File: config.mk
export PLATFORM = asap7
export DESIGN_NAME = falling_object_engine
export DESIGN_NICKNAME = d
export VERILOG_FILES = /design/src/rtl/falling_object_engine.sv
export SDC_FILE = /design/constraint.sdc
export NUM_CORES = 1
export LEC_CHECK = 0
export BUFFER_PORTS_ARGS = -buffer_cell BUFx2_ASAP7_75t_R
export CAP_MARGIN = 20
export CORE_UTILIZATION = 40
export CORNER = BC
export CTS_BUF_LIST = BUFx2_ASAP7_75t_R BUFx4_ASAP7_75t_R BUFx8_ASAP7_75t_R
export CTS_CLUSTER_SIZE = 12
export DETAILED_ROUTE_END_ITERATION = 10
export PLACE_DENSITY = 0.57
export SKIP_LAST_GASP = 1
export SLEW_MARGIN = 10
export SYNTH_ARGS = -nofsm -noshare
export SYNTH_HDL_FRONTEND = slang
export SYNTH_SLANG_ARGS = --single-unit
File: constraint.sdc
# times in ps, capacitances in fF
create_clock -name VGA_CLK -period 300 [get_ports VGA_CLK]
set_input_delay 30 -clock VGA_CLK [delete_from_list [all_inputs] [get_ports VGA_CLK]]
set_output_delay 30 -clock VGA_CLK [all_outputs]
set_load 5 [all_outputs]
File: src/rtl/falling_object_engine.sv
// Falling-obstacle engine: N_OBJ independently paced objects drawn into the VGA
// stream, checked against the player rectangle, with an IDLE/RUN/FAIL game FSM.

module falling_object_lane #(
    parameter int IDX        = 0,
    parameter int COL_BASE   = 100,
    parameter int COL_STRIDE = 120,
    parameter int OBJ_W      = 30,
    parameter int OBJ_H      = 80,
    parameter int SCREEN_H   = 480,
    parameter int DY         = 8,
    parameter int DIV_BASE   = 1,
    parameter int PLAYER_ROW = 400,
    parameter int PLAYER_H   = 40,
    parameter int PLAYER_W   = 30
) (
    input  logic        en_i,
    input  logic [10:0] y_i,
    input  logic [7:0]  div_i,
    input  logic [10:0] player_col_i,
    input  logic [10:0] col_i,
    input  logic [10:0] row_i,
    output logic        hit_o,
    output logic        coll_o,
    output logic        term_o,
    output logic        wrap_o,
    output logic [10:0] y_step_o
);
    localparam logic [10:0] CB   = 11'(COL_BASE + IDX * COL_STRIDE);
    localparam logic [10:0] W    = 11'(OBJ_W);
    localparam logic [10:0] H    = 11'(OBJ_H);
    localparam logic [10:0] PR   = 11'(PLAYER_ROW);
    localparam logic [10:0] PH   = 11'(PLAYER_H);
    localparam logic [10:0] PW   = 11'(PLAYER_W);
    localparam logic [7:0]  TERM = 8'(DIV_BASE + IDX - 1);

    logic [11:0] sum;
    assign sum      = {1'b0, y_i} + 12'(DY);
    assign wrap_o   = sum >= 12'(SCREEN_H);
    assign y_step_o = wrap_o ? 11'd0 : sum[10:0];
    assign term_o   = div_i == TERM;

    assign hit_o  = en_i && (col_i >= CB) && (col_i < CB + W)
                         && (row_i >= y_i) && (row_i < y_i + H);
    assign coll_o = en_i && (CB < player_col_i + PW) && (player_col_i < CB + W)
                         && (y_i < PR + PH) && (PR < y_i + H);
endmodule

module falling_object_engine #(
    parameter int N_OBJ       = 4,
    parameter int COL_BASE    = 100,
    parameter int COL_STRIDE  = 120,
    parameter int OBJ_W       = 30,
    parameter int OBJ_H       = 80,
    parameter int SCREEN_H    = 480,
    parameter int DY          = 8,
    parameter int DIV_BASE    = 1,
    parameter int ROW_STAGGER = 40,
    parameter int PLAYER_ROW  = 400,
    parameter int PLAYER_H    = 40,
    parameter int PLAYER_W    = 30
) (
    input  logic             VGA_CLK,
    input  logic             reset,
    input  logic             start,
    input  logic             gameover,
    input  logic             frame_tick,
    input  logic [N_OBJ-1:0] enable,
    input  logic [10:0]      player_col,
    input  logic             ready,
    input  logic [10:0]      column_addr,
    input  logic [10:0]      row_addr,
    output logic             red,
    output logic             green,
    output logic             blue,
    output logic             fail_out,
    output logic [N_OBJ-1:0] fail_vec,
    output logic [15:0]      dodged
);
    typedef enum logic [1:0] {S_IDLE, S_RUN, S_FAIL} state_t;

    state_t                  state_q;
    logic [N_OBJ-1:0][10:0]  y_q;
    logic [N_OBJ-1:0][7:0]   div_q;
    logic [N_OBJ-1:0]        fail_vec_q;
    logic [15:0]             dodged_q, dodged_d;
    logic                    fail_q, red_q, green_q, blue_q;

    logic [N_OBJ-1:0]        hit, coll, term, wrap;
    logic [N_OBJ-1:0][10:0]  y_step;

    for (genvar g = 0; g < N_OBJ; g++) begin : g_lane
        falling_object_lane #(
            .IDX(g), .COL_BASE(COL_BASE), .COL_STRIDE(COL_STRIDE),
            .OBJ_W(OBJ_W), .OBJ_H(OBJ_H), .SCREEN_H(SCREEN_H), .DY(DY),
            .DIV_BASE(DIV_BASE), .PLAYER_ROW(PLAYER_ROW),
            .PLAYER_H(PLAYER_H), .PLAYER_W(PLAYER_W)
        ) u_lane (
            .en_i(enable[g]), .y_i(y_q[g]), .div_i(div_q[g]),
            .player_col_i(player_col), .col_i(column_addr), .row_i(row_addr),
            .hit_o(hit[g]), .coll_o(coll[g]), .term_o(term[g]),
            .wrap_o(wrap[g]), .y_step_o(y_step[g])
        );
    end

    // Several objects may wrap on the same tick; each one counts.
    logic [4:0]  n_wrap;
    logic [16:0] dodged_sum;
    always_comb begin
        n_wrap = '0;
        for (int i = 0; i < N_OBJ; i++)
            if (enable[i] && term[i] && wrap[i]) n_wrap = n_wrap + 5'd1;
        dodged_sum = {1'b0, dodged_q} + 17'(n_wrap);
        dodged_d   = dodged_sum[16] ? 16'hFFFF : dodged_sum[15:0];
    end

    always_ff @(posedge VGA_CLK or posedge reset) begin
        if (reset) begin
            state_q    <= S_IDLE;
            fail_q     <= 1'b0;
            fail_vec_q <= '0;
            dodged_q   <= '0;
            red_q      <= 1'b0;
            green_q    <= 1'b0;
            blue_q     <= 1'b0;
            for (int i = 0; i < N_OBJ; i++) begin
                y_q[i]   <= 11'(i * ROW_STAGGER);
                div_q[i] <= '0;
            end
        end else begin
            red_q   <= ready && (|hit);
            green_q <= ready && (|hit) && (state_q != S_FAIL);
            blue_q  <= ready && (|hit) && (state_q != S_FAIL);
            if (gameover || state_q == S_IDLE) begin
                for (int i = 0; i < N_OBJ; i++) begin
                    y_q[i]   <= 11'(i * ROW_STAGGER);
                    div_q[i] <= '0;
                end
            end
            if (gameover) begin
                state_q <= S_IDLE;
                fail_q  <= 1'b0;
            end else begin
                case (state_q)
                    S_IDLE: if (start) begin
                        state_q    <= S_RUN;
                        fail_vec_q <= '0;
                        dodged_q   <= '0;
                    end
                    S_RUN: if (|coll) begin
                        // Collision beats a same-cycle frame tick.
                        state_q    <= S_FAIL;
                        fail_q     <= 1'b1;
                        fail_vec_q <= fail_vec_q | coll;
                    end else if (frame_tick) begin
                        dodged_q <= dodged_d;
                        for (int i = 0; i < N_OBJ; i++) begin
                            if (enable[i]) begin
                                if (term[i]) begin
                                    div_q[i] <= '0;
                                    y_q[i]   <= y_step[i];
                                end else begin
                                    div_q[i] <= div_q[i] + 8'd1;
                                end
                            end
                        end
                    end
                    default: ;
                endcase
            end
        end
    end

    assign red      = red_q;
    assign green    = green_q;
    assign blue     = blue_q;
    assign fail_out = fail_q;
    assign fail_vec = fail_vec_q;
    assign dodged   = dodged_q;
endmodule
# Yosys cells after proc, flatten, opt, wreduce, memory -nomap -nowiden

Cells that the tools add are included.

Bits in registers: 101

Add/subtract/negate cells: 17
Magnitude comparators: 36
Eq/ne operators: 11
Multiplexer cells: 49
Bitwise gates (word level): 2
Reduce and logical (&&, ||, !) cells: 55

Operator list:

| cell                                                         | count |
|---|---|
| 2-to-1 mux 44 bit                                            | 5 |
| 2-to-1 mux 32 bit                                            | 5 |
| 2-to-1 mux 11 bit                                            | 12 |
| less-than comparator 11 x 9 -> 1 bit (second input constant) | 8 |
| less-than comparator 9 x 11 -> 1 bit (first input constant)  | 6 |
| 2-to-1 mux 16 bit                                            | 4 |
| 2-to-1 mux 8 bit                                             | 8 |
| adder 11 x 4 -> 12 bit (second input constant)               | 4 |
| >= comparator 12 x 9 -> 1 bit (second input constant)        | 4 |
| adder 11 x 7 -> 11 bit (second input constant)               | 4 |
| >= comparator 11 bit                                         | 4 |
| less-than comparator 11 bit                                  | 4 |
| less-than comparator 11 x 8 -> 1 bit (second input constant) | 4 |
| logical AND 1 bit                                            | 42 |
| adder 8 x 1 -> 8 bit (second input constant)                 | 4 |
| one-hot mux 16 bit (2 select lines)                          | 1 |
| >= comparator 11 x 9 -> 1 bit (second input constant)        | 2 |
| adder 16 x 5 -> 17 bit                                       | 1 |
| == test 8 x 2 -> 1 bit (second input constant)               | 2 |
| adder 5 x 1 -> 5 bit (second input constant)                 | 3 |
| 2-to-1 mux 5 bit                                             | 3 |
| adder 11 x 5 -> 11 bit (second input constant)               | 1 |
| >= comparator 11 x 7 -> 1 bit (second input constant)        | 1 |
| >= comparator 11 x 8 -> 1 bit (second input constant)        | 1 |
| 23 further kinds                                             | 37 |

# Logic depth before layout (Yosys ltp)

Gate-level depths: netlist of the first run.

Depth after elaboration: 15
Mapped depth: 13
Depth with buffers taken out: 10

# Cells and area by module

Synthesis of the first run repeated with hierarchy kept, for this count alone.

Cells, all modules: 1176
Area, all modules: 139.589 µm²

By module, submodules not included:

| module                                 | times used | cells each | area each (µm²) | sequential area each (µm²) |
|---|---|---|---|---|
| falling_object_engine                  | 1          | 625        | 84.170          | 38.287 |
| falling_object_lane (g_lane[2].u_lane) | 1          | 139        | 14.522          | 0.000 |
| falling_object_lane (g_lane[1].u_lane) | 1          | 144        | 14.070          | 0.000 |
| falling_object_lane (g_lane[0].u_lane) | 1          | 132        | 13.647          | 0.000 |
| falling_object_lane (g_lane[3].u_lane) | 1          | 136        | 13.180          | 0.000 |

# Least setup slack after synthesis of the first run

OpenSTA, ideal clock, no wires.

Kind: register to register
Start point: reg div_q[12] (netlist bit)
End point: reg dodged_q[6] (netlist: dodged[6])
Library setup time: 14.8 ps
Arrival: 320.6 ps
Required time: 285.2 ps
Slack: -35.4 ps
Cell stages (with the launch flop): 12
Path buffers: 1
Path through: DFFASRHQNx1 > AND4x1 > AND5x2 > AND3x1 > XNOR2x2 > XNOR2x2 > OR4x1 > AND3x2 > OR5x1 > BUFx6f > AO21x2 > NAND2x2

Word-level cells in the longest chain between the ends: 13

Ends and longest elaborated chain:

| what                                    | line | RTL |
|---|---|---|
| from (decl)                             | 84   | `logic [N_OBJ-1:0][7:0] div_q;` |
| from (signal, indexed assignment)       | 163  | `div_q[i] <= div_q[i] + 8'd1;` |
| == test 8 x 1 -> 1 bit (*)              | 41   | `assign term_o = div_i == TERM;` |
| logical AND 1 bit (*) (2 in a row)      | 112  | `if (enable[i] && term[i] && wrap[i]) n_wrap = n_wrap + 5'd1;` |
| 2-to-1 mux 5 bit (*)                    | 112  |  |
| adder 5 x 1 -> 5 bit                    | 112  |  |
| 2-to-1 mux 5 bit (*)                    | 112  |  |
| adder 5 x 1 -> 5 bit                    | 112  |  |
| 2-to-1 mux 5 bit (*)                    | 112  |  |
| adder 16 x 5 -> 17 bit (*)              | 113  | `dodged_sum = {1'b0, dodged_q} + 17'(n_wrap);` |
| 2-to-1 mux 16 bit (*)                   | 114  | `dodged_d = dodged_sum[16] ? 16'hFFFF : dodged_sum[15:0];` |
| 2-to-1 mux 16 bit (*)                   | 155  | `end else if (frame_tick) begin` |
| 2-to-1 mux 16 bit (*)                   | 150  | `S_RUN: if (\|coll) begin` |
| one-hot mux 16 bit (2 select lines) (*) | 144  | `case (state_q)` |
| to (signal assigned)                    | 156  | `dodged_q <= dodged_d;` |
| to (decl)                               | 86   | `logic [15:0] dodged_q, dodged_d;` |

Every way passes the cells marked *; elsewhere a longest branch is shown, timed or not. The select of a mux whose other input is x is not followed.
A chain may end at the register's enable or synchronous reset.

# Worst setup path in the final report of the first run

Start point: reg div_q[20] (netlist bit)
End point: reg dodged_q[6] (netlist: dodged[6])

Word-level cells in the longest chain between the ends: 11

Ends and longest elaborated chain:

| what                                    | line |
|---|---|
| == test 8 x 2 -> 1 bit (*)              | 41 |
| logical AND 1 bit (*) (2 in a row)      | 112 |
| 2-to-1 mux 5 bit (*)                    | 112 |
| adder 5 x 1 -> 5 bit                    | 112 |
| 2-to-1 mux 5 bit (*)                    | 112 |
| adder 16 x 5 -> 17 bit (*)              | 113 |
| 2-to-1 mux 16 bit (*)                   | 114 |
| 2-to-1 mux 16 bit (*)                   | 155 |
| 2-to-1 mux 16 bit (*)                   | 150 |
| one-hot mux 16 bit (2 select lines) (*) | 144 |

Marks and branches as above.

==> results of run 1 <==
-- registers in the layout (all words and copies together), names as in the netlist --
name      cells
red           1
blue          1
fail_out      1
state_q       2
div_q        32
y_q          44
fail_vec      4
dodged       16
-- synth_stat cells, drive strengths merged (38+ instances only) --
master / instances / area, µm²
NOR2: 61 / 5.34
AND3: 40 / 3.57
OR2: 40 / 3.50
BUF: 85 / 6.79
OR3: 68 / 5.95
AOI21: 38 / 4.43
OA21: 82 / 8.37
NAND2: 49 / 4.52
DFFASRHQN: 101 / 38.3
AO21: 98 / 8.63
INV: 105 / 4.59
AND2: 44 / 3.91
-- power breakdown --
part           switching (mW)  leakage (nW)  internal (mW)
registers             0.00602          10.3          0.297
clock network           0.183          1.19          0.102
logic                   0.191          95.6          0.158
-- layout make-up --
class	instances	area, µm²	area share [%]
flip-flops and latches	101	38.3	23.5
tie cells	101	4.42	2.71
well taps	134	3.91	2.40
repair buffers	278	24.7	15.2
clock buffers	11	1.17	0.717
inverters	105	4.61	2.83
multi-input cells	797	85.2	52.3
clock inverters	5	0.423	0.260
-- how the worst max path moves through the flow --
stage	start	end	slack, ps	cells past startpoint
6_report	div_q[20]	dodged[6]	-21	12
3_5_place_dp	div_q[13]	dodged[6]	-19	11
2_1_floorplan	div_q[12]	dodged[6]	-24	11
3_3_place_gp	div_q[13]	dodged[6]	-18	11
5_1_grt	div_q[20]	dodged[6]	-26	11
4_1_cts	div_q[20]	dodged[6]	-20	12
-- cell usage in the layout, fill, tap and decap left out, types with 11 or more instances in the layout --
cell type and n:
NOR2x1 61, OA211x2 26, INVx1 104, OAI21x1 33, BUFx6f 21, MAJx2 17
AO221x1 12, AOI21x1 38, OA21x2 82, XNOR2x2 20, AO21x1 93, AND2x2 42
OR2x2 40, BUFx4 11, AO32x1 19, DFFASRHQNx1 101, NAND2x1 41, OR3x1 67
OA22x2 15, AND3x1 34, AND4x1 32, BUFx2 70, TIEHIx1 101, BUFx3 185
OR5x1 11, OR4x1 28
-- critical path, cell delays in order, from the launching register on --
cell and delay (ps):
DFFASRHQNx1 51, AND4x1 29, AND5x2 27, BUFx6f 14, NAND2x2 7, MAJx2 22
AO221x2 27, OR4x1 26, AND3x2 16, OR5x1 35, BUFx6f 19, AO21x2 22
NAND2x2 9
-- routing by layer --
metal / GRT usage [%] / part of all wire (%) / up-vias
M1: - / - / 4429
M2: 24.3 / 41 / 6463
M3: 20.7 / 50 / 561
M4: 1.56 / 7.0 / 64
M5: 1.95 / 2.0 / 0
M6: 0 / 0 / 0
M7: 0 / 0 / -
-- per-stage QoR --
stage	setup slack [ps]	utilization [%]
2_1_floorplan	-24.4	-
3_3_place_gp	-17.6	47.8
3_5_place_dp	-19.1	47.8
4_1_cts	-19.9	48.6
5_1_grt	-25.8	49.3
6_report	-21.1	49.3
-- repair_timing --
| item | CTS | global route |
|---|---|---|
| gates cloned | 1 | 3 |
| setup buffers | 5 | 15 |
| gates resized for setup | 5 | 15 |
| hold buffers | 2 | 0 |
| pin swaps | 16 | 27 |
| setup endpoints to repair | 42 | 49 |
| endpoints found under the hold margin | 2 | 0 |
-- kinds of logic (layout without fill, tap and decap cells) --
family,after synthesis,after routing,share of synthesized area [%]
AOI/OAI and AO/OA,354,354,29.6
xor gates and xnor gates,29,29,3.47
adders and majority gates,17,17,1.67
buffers and inverters,190,399,8.50
DFF,101,101,28.6
other,1,101,0.0327
and+or+nand+nor,397,397,28.2
==> key figures, run 1 <==
Run status
  – Status: complete, but fails checks
  – Violated checks: negative setup slack

STA
  – Final setup fails: 17
  – Worst-Margin Slew: 141 ps
  – Period utilization: 107%
  – Crit path time final: 321 ps
  – Fmax: 3.11 GHz
  – RSZ-0062 raised after global routing: true
  – Final Max Tran Viols: 0
  – Setup tns final: -227 ps
  – Hold Fails Final Rpt: 0
  – Clock skew: 4.11 ps
  – Final worst slack: -21.1 ps
  – Fin Hold WS: 2.24 ps
  – Slew margin rel.: 55.8%

Routing
  – Iter 0 DRT Violations: 267
  – Routed vias: 11517
  – WL final: 3430 µm
  – WL per Instance: 2.24 µm
  – Via density: 7.52
  – Pre-Repair DR Iteration Count: 4
  – M3 wire len: 1710 µm
  – Post-route ant nets: 0
  – Residual DRC: 0
  – Routed wl M4: 241 µm
  – M2 wire length: 1410 µm

Die
  – Die width: 20.3 µm
  – Num ports: 67
  – # rows: 67
  – Die area: 412 µm²
  – Initial Util: 40.6%
  – Die span in y: 20.3 µm
  – Core area: 330 µm²

Job
  – Max-cap violations: 0

Yosys
  – Cells after Synth: 1089
  – Avg Cell Area, Syn: 0.123 µm²
  – Area of the mapped netlist: 134 µm²
  – Synth unique cells: 51
  – Sequential fraction of the synthesis area: 28.6%
  – Synth Register Bits: 101
  – Asr flop ratio synth: 100%
  – Main synth FF type: DFFASRHQNx1
  – Synth Warn #: 1

Final layout
  – # fillers: 1846
  – # diodes: 0
  – Share of layout cells above drive strength 1: 42.5%
  – Final Non-Filler Cells: 1532
  – Final nets: 1436
  – Design area: 163 µm²
  – Area delta synth->final: 21.5%

Global routing
  – Pin count of the biggest net entering global routing: 36
  – Global-route wire length before repair: 5300 µm
  – Grt total ovfl: 0
  – Vias in the first global route: 10259
  – Total track usage: 10.0%

Power
  – Worst vdd ir: 2330 µV
  – Static leakage: 107 nW
  – Power Dens Cells: 5750 nW/µm²
  – Total chip power: 936 µW

Clock network
  – CTS tree: done
  – Clock sink count: 101
  – Clk buf depth: 2
  – CTS buffer count: 9
  – Clock latency on the worst-skew pair: 52 ps
  – H-tree Lvls: 3
  – Clock slew at reported path FFs: 23 ps
  – CTS root buffer: BUFx4

Worst setup path
  – WS Path Type: reg2reg
  – CP max FO: 10
  – Worst R2R End: dodged[6]
  – Worst r2r src: div_q[20]
  – Setup slack, reg-to-reg: -21 ps
  – Worst EP arrival: 360 ps
  – Worst Path Required: 339 ps
  – Reg2Reg Depth: 12
  – Worst setup SP type: flip-flop
  – Worst Setup End Kind: flip-flop

Hold path
  – Hold crit path type: in2reg
  – Hold path endpoint: div_q[15]
  – Hold Path Cell Cnt: 2
  – Hold Path Origin: gameover

Placement
  – Placement-stage cell area: 158 µm²
  – GPL Wtd Cong: 0.602
  – Port Buffers: 65
  – Dpl hpwl: 2650 µm
  – Placed insts: 1492
Power figures use the tool's default switching activity.
==> inputs of run 2 (changes only) <==
--- a/constraint.sdc
+++ b/constraint.sdc
@@ -4,2 +4,2 @@
 set_output_delay 30 -clock VGA_CLK [all_outputs]
-set_load 5 [all_outputs]
+set_load 1 [all_outputs]
==> run 2 against run 1 <==
The flow still finishes with violations (negative setup slack); largest power group unchanged; hold slack better by 4.5 ps; non-clock buffer count fell by 9; critical path type unchanged; die area stayed put; highest routed layer unchanged; final area shrank 0.47%.
==> key figures, run 2 (synthesized netlist as in run 1, its figures left out) <==
Global routing
  – Global-route wire length before repair: 5220 µm
  – Total track usage: 9.93%
  – Vias in the first global route: 10122
  – Pin count of the biggest net entering global routing: 40
  – Grt total ovfl: 0

STA
  – Crit path time final: 316 ps
  – Fmax: 3.16 GHz
  – Slew margin rel.: 62.5%
  – Clock skew: 4.57 ps
  – Final setup fails: 19
  – RSZ-0062 raised after global routing: true
  – Worst-Margin Slew: 120 ps
  – Setup tns final: -204 ps
  – Final Max Tran Viols: 0
  – Fin Hold WS: 6.70 ps
  – Period utilization: 105%
  – Final worst slack: -16.1 ps
  – Hold Fails Final Rpt: 0

Die
  – Die width: 20.3 µm
  – Num ports: 67
  – # rows: 67
  – Core area: 330 µm²
  – Initial Util: 40.6%
  – Die area: 412 µm²
  – Die span in y: 20.3 µm

Routing
  – Post-route ant nets: 0
  – Iter 0 DRT Violations: 297
  – Residual DRC: 0
  – M3 wire len: 1710 µm
  – Pre-Repair DR Iteration Count: 4
  – M2 wire length: 1380 µm
  – WL per Instance: 2.26 µm
  – WL final: 3440 µm
  – Via density: 7.61
  – Routed vias: 11577
  – Routed wl M4: 267 µm

Final layout
  – Final Non-Filler Cells: 1522
  – Share of layout cells above drive strength 1: 42.1%
  – Biggest register: y_q
  – # diodes: 0
  – Final nets: 1427
  – Commonest non-fill, non-tap cell in the layout: BUFx3
  – Max reg flops: 44
  – Commonest non-fill, non-tap cells in the layout: BUFx3, INVx1, DFFASRHQNx1, TIEHIx1, AO21x1
  – Area delta synth->final: 20.9%

Clock network
  – Clock slew at reported path FFs: 22 ps
  – Clock sink count: 101
  – Clk buf depth: 2
  – H-tree Lvls: 3
  – CTS root buffer: BUFx4
  – CTS tree: done
  – CTS buffer count: 9
  – Clock latency on the worst-skew pair: 53 ps

Power
  – Power Dens Cells: 5680 nW/µm²
  – Total chip power: 920 µW
  – Static leakage: 107 nW
  – Worst vdd ir: 2160 µV

Worst setup path
  – CP max-delay cell: DFFASRHQNx1
  – Worst EP arrival: 355 ps
  – CP peak stage delay: 51 ps
  – Worst Setup End Kind: flip-flop
  – Worst Path Required: 339 ps
  – Setup slack, reg-to-reg: -16 ps
  – WS Path Type: reg2reg
  – CP max FO: 5
  – Worst setup SP type: flip-flop
  – Critical-path cell list: AND4x1 > AND5x2 > BUFx6f > NAND2x2 > MAJx2 > AO221x2 > OR4x1 > AND3x2 > OR5x1 > BUFx6f > AO21x2 > NAND2x2

Run status
  – Status: complete, but fails checks
  – Violated checks: negative setup slack

Placement
  – Port Buffers: 65
  – Placed insts: 1487
  – GPL Wtd Cong: 0.592
  – Dpl hpwl: 2690 µm

Job
  – Max-cap violations: 0

Hold path
  – Hold crit path type: in2async
==> run 2: cell count changes in the layout (fill, tap and decap cells not counted), moves of 2 or more <==
cell / before / now
INVx2: 2 / 4
BUFx4: 11 / 9
BUFx3: 185 / 171
BUFx6f: 21 / 29
INVx4: 3 / 0
INVx3: 0 / 2
==> run 2: report_power, final <==
group,leakage (nW),switching (mW),internal [mW]
Combinational,95.2,0.190,0.157
Clock,1.03,0.177,0.0938
Sequential,10.3,0.00593,0.297
==> run 2: final timing paths <==
check | from | end | depth (start not counted)
max in group asynchronous | reset | y_q[16] | 4
min reg2reg | fail_out | fail_out | 1
max reg2reg | div_q[20] | dodged[6] | 12
min in group VGA_CLK | ready | blue | 3
max | div_q[20] | dodged[6] | 12
min | reset | y_q[0] | 3
==> run 2: layer usage <==
metal	up-vias	track usage, %	part of all wire (%)
M3	620	20.3	50
M7	-	0	0
M6	0	0	0
M2	6477	23.7	40
M5	0	2.46	2.4
M1	4410	-	-
M4	70	1.70	7.8
==> run 2: worst max-delay path, delay by kind of cell (launching register included) <==
kind | cells | cell delay, ps
flip-flops | 1 | 51
buffers and inverters | 2 | 33
AND/OR/NAND/NOR | 7 | 149
adder cells (fa/ha/maj) | 1 | 22
AO/OA/AOI/OAI | 2 | 46
==> run 2: area by class of cell <==
type                       count  area (µm²)
clock buffer                  10        1.09
clock inverter                 5       0.321
fill                        1830         168
inverter                     105        4.61
multi-input combinational    797        85.1
sequential                   101        38.3
tap                          134        3.91
tie                          101        4.42
timing repair buffer         269        24.2
==> run 2: stage by stage <==
step	utilization [%]	area (µm²)	setup WS (ps)
global placement	47.7	158	-14.4
detailed placement	47.7	158	-16.5
CTS	48.4	160	-13.6
floorplan	-	139	-24.4
finish	49.1	162	-16.1
global route	49.1	162	-19.9
==> run 2: what timing repair did <==
item | 4_1_cts | 5_1_grt
setup buffers | 3 | 12
setup endpoints to repair | 37 | 53
hold endpoints to repair | 22 | 0
gates cloned | 1 | 1
hold buffers | 3 | 0
gates resized for setup | 5 | 19
pin swaps | 26 | 36
==> inputs of run 3 (changes only) <==
- SETUP_SLACK_MARGIN: not set -> 5.0
- TNS_END_PERCENT: not set -> 50
==> run 3 against run 2 <==
Via count rose by 0.31%; core utilization is 0.47 points higher; highest routed layer unchanged; wire length down 0.17%; combinational power about the same; count of clock-buffer cells in the layout unchanged; final cell count increased by 0.85%; the run still ends with negative setup slack unresolved; largest power group unchanged; total power up 1.8%.
==> key figures, run 3 (synthesized netlist as in run 1, its figures left out) <==
Power
  – Net Switching: 393 µW
  – Int Pwr: 544 µW
  – Power Dens Cells: 5730 nW/µm²
  – Total chip power: 937 µW
  – Combinational power share: 37.3%
  – Worst vdd ir: 2990 µV
  – Static leakage: 108 nW
  – Clk pwr share: 30.5%
  – Net Sw Frac: 41.9%
  – Sequential fraction of design power: 32.3%

STA
  – RSZ-0062 raised after global routing: true
  – Slew margin rel.: 51.5%
  – Final setup fails: 21
  – Fmax: 3.14 GHz
  – Worst-Margin Slew: 155 ps
  – Period utilization: 106%
  – Clock skew: 5.34 ps
  – Final worst slack: -18.4 ps
  – Final Max Tran Viols: 0
  – Crit path time final: 318 ps
  – Hold Fails Final Rpt: 0
  – Fin Hold WS: 9.74 ps

Placement
  – Dpl hpwl: 2640 µm
  – Port Buffers: 65
  – GPL Wtd Cong: 0.596
  – Pre-CTS setup slack: -22.3 ps

Die
  – # rows: 67
  – Die width: 20.3 µm
  – Num ports: 67
  – Initial Util: 40.6%
  – Die area: 412 µm²
  – Die span in y: 20.3 µm
  – Core area: 330 µm²

Worst setup path
  – WS Path Type: reg2reg
  – CP dominant cell by count: XNOR2x2
  – CP peak stage delay: 50 ps
  – Critical-path cell list: AND4x1 > AND5x2 > AND2x4 > XNOR2x2 > XNOR2x2 > OR4x1 > AND3x2 > OR5x1 > BUFx6f > OA21x2 > OAI22x1
  – CP max FO: 8
  – Worst Setup End Kind: flip-flop
  – Worst EP arrival: 357 ps
  – Worst Path Required: 339 ps
  – CP max-delay cell: DFFASRHQNx1
  – Worst setup SP type: flip-flop

Global routing
  – Grt total ovfl: 0
  – Grt M3 use: 20.9%
  – Total track usage: 10.1%
  – Busiest grt layer: M2
  – Global-route wire length before repair: 5300 µm
  – Vias in the first global route: 10218
  – M2 usage: 24.5%
  – Pin count of the biggest net entering global routing: 55
  – Grt M4 use: 1.76%

Clock network
  – Clock latency on the worst-skew pair: 53 ps
  – H-tree Lvls: 3
  – Clock sink count: 101
  – CTS root buffer: BUFx4
  – CTS buffer count: 9
  – Clk buf depth: 2
  – CTS tree: done
  – Clock slew at reported path FFs: 25 ps

Final layout
  – Commonest non-fill, non-tap cells in the layout: BUFx3, INVx1, DFFASRHQNx1, TIEHIx1, AO21x1
  – Commonest non-fill, non-tap cell in the layout: BUFx3
  – Area occupied by multi-input gates: 85.5 µm²
  – Register Area: 38.3 µm²
  – Final nets: 1439
  – Area delta synth->final: 22.1%
  – Util after Layout: 49.5%
  – Biggest register: y_q
  – # fillers: 1830
  – Max reg flops: 44
  – Share of layout cells above drive strength 1: 42.9%
  – # diodes: 0

Routing
  – Post-route ant nets: 0
  – Routed vias: 11613
  – Residual DRC: 0
  – Pre-Repair DR Iteration Count: 4
  – Via density: 7.57
  – WL per Instance: 2.24 µm
  – WL final: 3440 µm
  – Iter 0 DRT Violations: 307

Run status
  – Status: complete, but fails checks
  – Violated checks: negative setup slack

Job
  – Max-cap violations: 0

Hold path
  – Hold crit path type: in2reg
-- run 3: per-layer routing --
layer	wire [µm]	vias up	share of wire, %
M6	0	0	0
M1	-	4439	-
M7	0	-	0
M5	47	0	1.4
M2	1380	6571	40
M3	1750	553	51
M4	253	50	7.4
-- run 3: through the flow --
stage | instance area [µm²] | std cells | TNS [ps]
after CTS | 161 | 1519 | -207
final | 164 | 1535 | -236
after detailed placement | 157 | 1487 | -825
after global placement | 157 | 1487 | -732
after global routing | 164 | 1535 | -386
after floorplan | 138 | 1189 | -252
-- run 3: final cells by class --
class                           instances  share of cell area (%)
Multi-Input combinational cell        799                    52.3
Sequential cell                       101                    23.4
Timing Repair Buffer                  279                    15.2
Inverter                              105                    2.83
Tie cell                              101                    2.70
Tap cell                              134                    2.39
Clock buffer                           10                   0.606
Clock inverter                          6                   0.588
-- run 3: worst paths after layout --
path,from,endpoint,slack (ps),depth (start not counted)
worst max-delay path,div_q[20],dodged[3],-18,11
worst min-delay path,enable[1],div_q[13],10,4
worst max register to register,div_q[20],dodged[3],-18,11
worst min register to register,fail_out,fail_out,40,1
max in group asynchronous,reset,div_q[26],200,5
min in group asynchronous,reset,y_q[4],10,4
-- run 3: power groups by stage --
stage / clock network [mW] / registers [mW] / logic [mW]
6_report: 0.286 / 0.303 / 0.349
5_1_grt: 0.305 / 0.303 / 0.363
4_1_cts: 0.291 / 0.303 / 0.342
3_5_place_dp: 0 / 0.313 / 0.334
3_3_place_gp: 0 / 0.313 / 0.334
2_1_floorplan: 0 / 0.312 / 0.249
-- run 3: timing repair --
action	4_1_cts	5_1_grt
endpoints found under the hold margin	22	0
cloned	2	0
resized for setup	12	16
hold buffers	5	0
setup endpoints to repair	50	84
setup buffers	9	16
pin swaps	29	36
-- run 3: worst max-delay path: cells and delay by family (launching register included) --
| family | cells | cell delay [ps] |
|---|---|---|
| and+or+nand+nor | 6 | 158 |
| xor gates and xnor gates | 2 | 48 |
| DFF | 1 | 50 |
| buffers and inverters | 1 | 20 |
| AOI/OAI and AO/OA | 2 | 25 |
